[src/rtl/general_register.sv]
// WIDTH-bit function-select register with byte-lane writes, shifts/rotates and a serial shift engine.
// Optional macro GENERAL_REGISTER_SAT_EN makes increment/decrement saturate instead of wrap.
module general_register #(
  parameter  int WIDTH = 16,
  localparam int LANES = WIDTH / 8,
  localparam int BSW   = (LANES > 1) ? $clog2(LANES) : 1,
  localparam int SAW   = $clog2(WIDTH) + 1
) (
  input  logic             Clock,
  input  logic             Reset,
  input  logic [WIDTH-1:0] I,
  input  logic             E,
  input  logic [3:0]       FunSel,
  input  logic [BSW-1:0]   ByteSel,
  input  logic [SAW-1:0]   ShAmt,
  output logic [WIDTH-1:0] Q,
  output logic             Z,
  output logic             C,
  output logic             Busy,
  output logic             Done
);

  localparam logic [0:0]       IDLE  = 1'b0;
  localparam logic [0:0]       SHIFT = 1'b1;
  localparam logic [WIDTH-1:0] ONE   = WIDTH'(1);

  logic [0:0]       state_q, state_d;
  logic [SAW-1:0]   cnt_q, cnt_d;
  logic             dir_q, dir_d;
  logic [WIDTH-1:0] q_q, q_d;
  logic             c_q, c_d;
  logic             done_q, done_d;

  // Return {carry, result}; the carry flags the all-ones wrap case.
  function automatic logic [WIDTH:0] inc_f(input logic [WIDTH-1:0] v);
    logic [WIDTH-1:0] r;
    r = v + ONE;
`ifdef GENERAL_REGISTER_SAT_EN
    if (v == '1) r = v;
`endif
    return {(v == '1), r};
  endfunction

  function automatic logic [WIDTH:0] dec_f(input logic [WIDTH-1:0] v);
    logic [WIDTH-1:0] r;
    r = v - ONE;
`ifdef GENERAL_REGISTER_SAT_EN
    if (v == '0) r = v;
`endif
    return {(v == '0), r};
  endfunction

  always_comb begin
    state_d = state_q;
    cnt_d   = cnt_q;
    dir_d   = dir_q;
    q_d     = q_q;
    c_d     = c_q;
    done_d  = 1'b0;
    if (state_q == SHIFT) begin
      // dir_q = 1 means shift right
      if (dir_q) begin
        c_d = q_q[0];
        q_d = {1'b0, q_q[WIDTH-1:1]};
      end else begin
        c_d = q_q[WIDTH-1];
        q_d = {q_q[WIDTH-2:0], 1'b0};
      end
      cnt_d = cnt_q - SAW'(1);
      if (cnt_q == SAW'(1)) begin
        state_d = IDLE;
        done_d  = 1'b1;
      end
    end else if (E) begin
      case (FunSel)
        4'b0000: {c_d, q_d} = dec_f(q_q);
        4'b0001: {c_d, q_d} = inc_f(q_q);
        4'b0010: q_d = I;
        4'b0011: begin
          q_d = '0;
          c_d = 1'b0;
        end
        4'b0100: q_d = {{(WIDTH-8){1'b0}}, I[7:0]};
        4'b0101: begin
          for (int l = 0; l < LANES; l++) begin
            if (int'(ByteSel) == l) q_d[l*8 +: 8] = I[7:0];
          end
        end
        4'b0110: q_d = {{(WIDTH-8){I[7]}}, I[7:0]};
        4'b1000: begin
          c_d = q_q[WIDTH-1];
          q_d = {q_q[WIDTH-2:0], 1'b0};
        end
        4'b1001: begin
          c_d = q_q[0];
          q_d = {1'b0, q_q[WIDTH-1:1]};
        end
        4'b1010: begin
          c_d = q_q[0];
          q_d = {q_q[WIDTH-1], q_q[WIDTH-1:1]};
        end
        4'b1011: begin
          c_d = q_q[WIDTH-1];
          q_d = {q_q[WIDTH-2:0], q_q[WIDTH-1]};
        end
        4'b1100: begin
          c_d = q_q[0];
          q_d = {q_q[0], q_q[WIDTH-1:1]};
        end
        4'b1101, 4'b1110: begin
          dir_d = FunSel[1];
          cnt_d = (ShAmt > SAW'(WIDTH)) ? SAW'(WIDTH) : ShAmt;
          if (cnt_d == '0) done_d  = 1'b1;
          else             state_d = SHIFT;
        end
        default: ;
      endcase
    end
  end

  always_ff @(posedge Clock or negedge Reset) begin
    if (!Reset) begin
      state_q <= IDLE;
      cnt_q   <= '0;
      dir_q   <= 1'b0;
      q_q     <= '0;
      c_q     <= 1'b0;
      done_q  <= 1'b0;
    end else begin
      state_q <= state_d;
      cnt_q   <= cnt_d;
      dir_q   <= dir_d;
      q_q     <= q_d;
      c_q     <= c_d;
      done_q  <= done_d;
    end
  end

  assign Q    = q_q;
  assign Z    = (q_q == '0);
  assign C    = c_q;
  assign Busy = (state_q == SHIFT);
  assign Done = done_q;

endmodule

[config.mk]
export PLATFORM = ihp-sg13g2
export DESIGN_NAME = general_register
export DESIGN_NICKNAME = d
export VERILOG_FILES = /design/src/rtl/general_register.sv
export SDC_FILE = /design/constraint.sdc
export NUM_CORES = 1
export LEC_CHECK = 0
export BUFFER_PORTS_ARGS = -buffer_cell sg13g2_buf_2
export CAP_MARGIN = 5
export CORE_ASPECT_RATIO = 1.75
export CORE_MARGIN = 20
export CORE_UTILIZATION = 62
export DETAILED_ROUTE_END_ITERATION = 7
export PLACE_DENSITY_LB_ADDON = 0.08
export SETUP_SLACK_MARGIN = 0.5
export SYNTH_ARGS = -nofsm -noshare
export SYNTH_HDL_FRONTEND = slang
export SYNTH_SLANG_ARGS = --single-unit
[constraint.sdc]
create_clock -name Clock -period 4.6 [get_ports Clock]
set_clock_uncertainty 0.2 [all_clocks]
set_input_delay 0.92 -clock Clock [delete_from_list [all_inputs] [get_ports Clock]]
set_output_delay 0.92 -clock Clock [all_outputs]
set_load 0.01 [all_outputs]
Word-level counts from Yosys, hierarchy flattened
Index checks and enable logic that the tools add are counted.
{ "classes": {"addsub": 3, "mul": 0, "n_div": 0, "order_cmp": 1, "eq_ne": 18, "n_shift": 0, "muxes": 24, "n_bitwise": 1, "reduce_logical": 17} }
{ "ops": {"columns": ["op", "n"], "rows": [
  ["$pmux 16 s12", 1],
  ["$mux 16", 3],
  ["$eq 4x4->1 const B", 7],
  ["$mux 5", 4],
  ["$add 16x1->16 const B", 1],
  ["$eq 16x16->1 const B", 1],
  ["$logic_not 16->1", 1],
  ["$mux 8", 2],
  ["$sub 16x1->16 const B", 1],
  ["$mux 1", 13],
  ["$reduce_bool 13->1", 1],
  ["$eq 4x3->1 const B", 3],
  ["$reduce_bool 12->1", 1],
  ["$reduce_and 3->1", 3],
  ["$eq 4x2->1 const B", 2],
  ["$ne 3x3->1 const B", 2],
  ["$reduce_bool 6->1", 1],
  ["$eq 5x1->1 const B", 1],
  ["$gt 5x5->1 const B", 1],
  ["$logic_not 5->1", 1],
  ["$pmux 1 s5", 1],
  ["$sub 5x1->5 const B", 1],
  ["$eq 4x1->1 const B", 1],
  ["$logic_not 4->1", 1],
  ["7 further kinds", 10]
]} }
{ "totals": {"ff_bits": 25, "latch_bits": 0, "mem_bits_rw": 0, "rom_bits": 0, "output_inout_bits": 20, "memories": 0} }

Depth between registers and ports, before layout
Gate-level depths: netlist of run 1.
{ "depth": {"depth_word": 7, "mapped_depth": 10, "mapped_depth_nobuf": 6} }

Worst setup path after synthesis of run 1
OpenSTA, ideal clock, no wires.
{ "synth_timing": {"kind": "in2reg", "start": "input port FunSel[1]", "end": "register q_q[4], in the netlist Q[4]", "arrival_time_ps": 1889, "required_ps": 4283, "path_slack_ps": 2394, "stages": 9, "n_path_buf": 3, "path_cell_list": "buf_2 > xor2_1 > mux2_1 > and2_1 > buf_2 > buf_2 > a221oi_1 > a221oi_1 > a21o_1"} }
{ "synth_between": {"elab_chain_len": 4} }
{ "synth_lines": {"columns": ["element", "line", "rtl"], "rows": [
  ["start, declared", "13", "input logic [3:0] FunSel,"],
  ["$eq 4x4->1, or another cell as far along", "75", "case (FunSel)"],
  ["$pmux 16 s12", "75", null],
  ["$mux 16", "74", "end else if (E) begin"],
  ["$mux 16", "60", "if (state_q == SHIFT) begin"],
  ["end signal, assigned", "133", "q_q <= q_d;"],
  ["end, declared", "30", "logic [WIDTH-1:0] q_q, q_d;"]
]} }
Several ways; a longest one is shown, not always the timed one. The select of a mux whose other input is x is not followed.
A chain may end at the register's enable or synchronous reset.

Worst setup path in the final report of run 1
{ "layout_timing": {"start": "input port FunSel[2]", "end": "register q_q[14], in the netlist Q[14]"} }
Same word-level chain as after synthesis.

==> results.md, run 1 <==
- Leakage: 173 nW
- Worst setup startpoint: FunSel[2]
- Clock slew at reported path FFs: 0.05 ns
- WL Metal3: about 5000 um
- Final worst path period share: a little under three fifths
- Cell variety after synth: 33
- Clock latency on the worst-skew pair: 0.20 ns
- R2R cell count: 6
- Status: completed
- CTS tree: built
- Average size of a mapped cell: approximately 12 um2
- Net switching power: 0.582 mW
- Final setup fails: 0
- Worst vdd ir: ~2300 uV
- First-pass GRT wire length: 20,900 um
- Max-slew headroom: 84.5%
- Pint: about 0.80 mW
- Minimum clock period: 2.54 ns
- Cell Area, Synth: a little over 5000 um2
- CTS resizes: 0
- Drt initial violations: 310
- Max-fanout violation count: 0
- Top Ports: 49
- Cells after DPL: 468
- FF-to-FF End: Q[13]$_DFFE_PN0P_
- Worst Path Max Fanout: 8
- # diodes: 0
- Share of cells above drive strength 1: 12.0%
- Comb pwr share: 54.4%
- H-tree Lvls: 2
- RSZ-0062 raised after global routing: false
- Max clock buf depth: 2
- CTS root buffer: buf_4
- Synth Instances: about 430
- Nets: 504
- FF+latch area: roughly 1200 um2
- Hold Vio Cnt, Final: 0
- Core box area: between 8000 and 9000 um2
- Routed wire length: 13,200 um
- DR WL Metal4: around 1500 um
- Via count: between 3,000 and 4,000
- Hold endpoint: Q[0]$_DFFE_PN0P_
- Critical Path Sink Type: register
- Synthesized net count: 454
- PortBufs: 48
- Total Routing Usage GR: 10.5%
- Switch share: 42.2%
- Post-DP HPWL: ~11,000 um
- # fillers: approximately 480
- Final Slew Violations: 0
- Worst Path Required: around 4.5 ns
- Layout overhead on the synthesized area: 7.27%
- Largest net degree at the start of global routing: 9
- Clk pwr share: 6.9%
- Type of the tightest min-delay check: reg2reg
- Routability cong.: 0.510
- Final TNS setup: 0 ns
- Multi-input logic area: 3370 um2
- Seq/Total Area, Yosys: 23.8%
- Global route overflow: 0
- Clock Sinks: 25
- Die height: approximately 160 um
- Crit start category: input port
- Reg-to-reg setup timing slack: between 2 and 3 ns
- Site Rows: 31
- Post-CTS Setup Bufs: 0
- Vias in the first global route: 3,206
- Hold Startpoint: Q[0]$_DFFE_PN0P_
- Initial Utilization: 63.9%
- WS Path Type: in2reg
- Cell Count, Final, Fillers Out: 476
- Wire length per cell: 27.7 um
- Share of power burned in registers: between 30% and 40%
- Hold Path Stages: 2
- Max-cap violations: 0
- N_taps: 0
- Die W: 109 um
- Pwr Total: 1.38 mW
- Crit path DAT: 2.41 ns
- Hold_buf cts: 0
- Yosys warnings: 1
- RR Startpoint: Q[2]$_DFFE_PN0P_
- WHS: 0.162 ns
- Vias per Instance: 7.33
- Initial antenna violation count: 0
- #FFs+latches synth: 25
- Cts bufs inserted: 5
- DRT Pass-1 Iters: 5
- DRC: 0
- Routed Antenna Nets: 0
- Die footprint: between 15,000 and 20,000 um2
- PwrDens: 250 nW/um2
- Worst slew pin tran: 0.389 ns
- Peak Freq: 393 MHz
- Wire length on Metal2: between 6000 and 7000 um
==> worst max-delay path by stage <==
stage          cells past startpoint                end  slack (ns)
6_report                           9  Q[14]$_DFFE_PN0P_        2.06
4_1_cts                            4                  Z        2.14
5_1_grt                            9  Q[14]$_DFFE_PN0P_        1.96
3_5_place_dp                       9  Q[13]$_DFFE_PN0P_        1.93
3_3_place_gp                       9  Q[14]$_DFFE_PN0P_        1.94
2_1_floorplan                      9   Q[4]$_DFFE_PN0P_        2.39
==> state kept, by name, indices dropped and copies added (netlist names) <==
signal and cells:
cnt_q 5, Done 1, Q 16, Busy 1, dir_q 1, C 1
==> power groups by stage <==
| stage | Combinational (mW) | Sequential, mW | Clock [mW] |
|---|---|---|---|
| floorplan | 0.564 | 0.503 | 0 |
| global placement | 0.722 | 0.534 | 0 |
| detailed placement | 0.737 | 0.536 | 0 |
| CTS | 0.740 | 0.533 | 0.0955 |
| global route | 0.830 | 0.547 | 0.103 |
| finish | 0.751 | 0.534 | 0.0947 |
==> per-stage QoR <==
step           setup slack [ns]  util [%]  area, um2
2_1_floorplan              2.39         -       5140
3_3_place_gp               1.94      67.4       5430
3_5_place_dp               1.93      67.4       5430
4_1_cts                    2.14      68.6       5510
5_1_grt                    1.96      68.6       5510
6_report                   2.06      68.6       5510
==> worst max-delay path, cell delays in order <==
cell and delay [ns]:
buf_2 0.07, buf_1 0.14, buf_1 0.16, nor2_1 0.32, a21oi_1 0.30, and2_1 0.17, a22oi_1 0.12, or3_1 0.11
nand4_1 0.09
==> routing by layer <==
layer / part of all wire (%) / global-route usage, % / up-vias
Metal1: - / - / 1634
Metal2: 51 / 29.6 / 1599
Metal3: 38 / 13.4 / 250
Metal4: 11 / 1.56 / 4
Metal5: 0.083 / 0 / -
==> placed cells by master, fill, tap and decap left out <==
cell | Yosys | layout
and3_1 | 6 | 6
nor4_1 | 9 | 9
nor2_2 | 2 | 2
a221oi_1 | 20 | 20
nor2_1 | 27 | 27
and2_1 | 17 | 17
nand3_1 | 27 | 27
buf_1 | 30 | 43
a22oi_1 | 11 | 11
xnor2_1 | 6 | 6
xor2_1 | 1 | 1
nor2b_1 | 11 | 11
dfrbpq_1 | 25 | 25
inv_1 | 15 | 18
a21oi_1 | 24 | 24
nand3b_1 | 5 | 5
mux2_1 | 8 | 8
nor3_1 | 17 | 17
a21o_1 | 10 | 10
or3_1 | 5 | 5
o21ai_1 | 44 | 44
buf_4 | 3 | 5
nand2_1 | 44 | 44
buf_2 | 12 | 48
or2_1 | 6 | 6
nand2b_1 | 17 | 17
nand4_1 | 8 | 8
nor4_2 | 1 | 1
or4_1 | 1 | 1
nor3_2 | 1 | 1
and4_1 | 9 | 9
==> synth_stat cells, drive strengths merged <==
| master | count | share of area [%] |
|---|---|---|
| buf | 48 | 9.0 |
| nand2 | 44 | 6.2 |
| o21ai | 44 | 7.8 |
| nor2 | 29 | 4.2 |
| nand3 | 27 | 4.8 |
| dfrbpq | 25 | 24 |
| a21oi | 24 | 4.2 |
| a221oi | 20 | 5.6 |
| nor3 | 18 | 3.3 |
| and2 | 17 | 3.0 |
| nand2b | 17 | 3.0 |
| inv | 15 | 1.6 |
| a22oi | 11 | 2.3 |
| nor2b | 11 | 1.9 |
| a21o | 10 | 2.5 |
| nor4 | 10 | 2.3 |
| and4 | 9 | 2.5 |
| mux2 | 8 | 2.8 |
| nand4 | 8 | 1.7 |
| and3 | 6 | 1.5 |
| or2 | 6 | 1.1 |
| xnor2 | 6 | 1.7 |
| nand3b | 5 | 1.2 |
| or3 | 5 | 1.2 |
| or4 | 1 | 0.28 |
| xor2 | 1 | 0.28 |
==> final cells by class <==
class,instances,share of cell area [%]
Clock inverter,3,0.296
Multi-Input combinational cell,337,61.1
Sequential cell,25,22.2
Clock buffer,5,1.32
Timing Repair Buffer,91,13.6
Inverter,15,1.48
==> kinds of logic after synthesis <==
kind of cell	count (synthesis)	synth area share, %
muxes	8	2.82
AOI/OAI and AO/OA	109	22.4
xor gates and xnor gates	7	1.98
DFF	25	23.8
buffers and inverters	63	10.6
and+or+nand+nor	213	38.3
(Power assumes the default switching activity.)
==> run 2: changes to the inputs <==
Settings changed: CORE_UTILIZATION 62 to 60.
Clock period 4.6 ns to 2.4 ns, I/O delays scaled along.
==> run 2 against run 1 <==
Non-clock buffer count grew 13; setup slack got worse by 1.5 ns; first-iteration DRC count rose by 29%; worst hold slack worse by 0.018 ns; clock power rose by 91%.
==> results.md, run 2 (synthesis gave the netlist of run 1 again) <==
- Status: completed
- Routed wire length: ~13,000 um
- Clock Sinks: 25
- # diodes: 0
- Crit start category: input port
- Max-cap violations: 0
- Max-slew headroom: 85.5%
- Worst Path Required: 2.28 ns
- DRT Pass-1 Iters: 4
- # fillers: 455
- Die footprint: 17,900 um2
- Top Ports: 49
- PwrDens: 468 nW/um2
- Cts bufs inserted: 5
- Wire length per cell: 27.6 um
- Die height: 162 um
- Nets: 517
- Final instance area: about 5700 um2
- Final TNS setup: 0 ns
- Final setup fails: 0
- Initial antenna violation count: 0
- Cells after DPL: 477
- Post-DP HPWL: 10,900 um
- Minimum clock period: approximately 1.9 ns
- Hold Startpoint: Q[7]$_DFFE_PN0P_
- FF+latch area: 1220 um2
- Peak Freq: 538 MHz
- Share of cells above drive strength 1: 13.5%
- Type of the tightest min-delay check: reg2reg
- RSZ-0062 raised after global routing: true
- Worst vdd ir: 5840 uV
- Hold Vio Cnt, Final: 0
- WS Path Type: in2reg
- Cell Count, Final, Fillers Out: 489
- PortBufs: 48
- Core box area: 8160 um2
- Max-fanout violation count: 0
- Worst setup startpoint: FunSel[2]
- Site Rows: 31
- Worst Path Max Fanout: 8
- Crit path DAT: 1.73 ns
- Drt initial violations: 401
- Global route overflow: 0
- Total Routing Usage GR: 10.6%
- Leakage: 175 nW
- Vias per Instance: 7.41
- Largest net degree at the start of global routing: 9
- First-pass GRT wire length: 20,900 um
- Initial Utilization: a little over three fifths
- Layout overhead on the synthesized area: 10.3%
- H-tree Lvls: 2
- Routability cong.: 0.490
- Clock latency on the worst-skew pair: 0.20 ns
- Most common cell after layout, fill and taps aside: buf_1
- Final Slew Violations: 0
- RR Startpoint: Q[3]$_DFFE_PN0P_
- Multi-input logic area: 3410 um2
- Max clock buf depth: 2
- Most frequent cells in the layout: buf_1, buf_2, nand2_1, o21ai_1, nand3_1
- Clock slew at reported path FFs: 0.05 ns
- Dpl cell area: ~5500 um2
- N_taps: 0
- CTS root buffer: buf_4
- Final worst path period share: 77.4%
- Routed Antenna Nets: 0
- DRC: 0
- Vias in the first global route: ~3,100
- Largest register FFs: 16
- Critical Path Sink Type: register
- Via count: approximately 3,600
- Die W: 110 um
- Worst slew pin tran: 0.365 ns
- CTS tree: built
==> run 2: cell types whose count changed in the layout (fill, tap and decap cells not counted), moves of 2 or more <==
cell / before / now
buf_2: 48 / 50
buf_1: 43 / 53
nor3_2: 1 / 4
nor3_1: 17 / 14
==> run 2: per-stage QoR <==
stage	hold WS [ns]	util (%)	total power, mW	setup slack [ns]
detailed placement	0.133	67.3	2.44	0.354
CTS	0.148	68.6	2.63	0.531
global route	0.182	69.5	2.84	0.468
floorplan	0.133	-	2.05	0.634
finish	0.144	69.5	2.65	0.543
global placement	0.126	67.3	2.42	0.379
==> run 2: power by group <==
| group | total (mW) | internal (mW) | switching [mW] |
|---|---|---|---|
| clock network | 0.181 | 0.0810 | 0.0995 |
| registers | 1.03 | 0.859 | 0.174 |
| logic | 1.44 | 0.595 | 0.844 |
==> run 2: routing by layer <==
metal,routed length [um],share of wire [%],vias up,global-route usage [%]
Metal1,-,-,1664,-
Metal3,4810,36,296,12.5
Metal4,1850,14,2,0.953
Metal2,6840,51,1661,31.7
Metal5,0,0,-,0
==> run 2: final cells by class <==
cell class	count	area share, %
flip-flops and latches	25	21.6
inverters	15	1.44
multi-input cells	337	60.2
clock buffers	5	1.28
clock inverters	3	0.288
repair buffers	104	15.2
==> run 2: final timing paths <==
path / endpoint / cells past startpoint / slack (ns)
hold / removal: Q[7]$_DFFE_PN0P_ / 2 / 0.14
min in group asynchronous: cnt_q[3]$_DFFE_PN0P_ / 1 / 0.31
max in group asynchronous: Q[12]$_DFFE_PN0P_ / 2 / 1.37
setup / recovery: Q[14]$_DFFE_PN0P_ / 8 / 0.54
hold reg to reg: Q[7]$_DFFE_PN0P_ / 2 / 0.14
setup reg to reg: Q[11]$_DFFE_PN0P_ / 8 / 0.73
==> run 2: worst max-delay path, cell delays in order <==
cell and delay, ns:
buf_2 0.09, buf_1 0.15, nor2_1 0.29, a21oi_1 0.26, and2_1 0.15, a22oi_1 0.11
nand4_1 0.14, nand4_1 0.07
==> run 2: timing repair <==
item	in CTS	in global routing
hold buffers	0	0
setup buffers	0	4
pin swaps	0	3
gates resized for setup	2	6
setup endpoints to repair	1	14
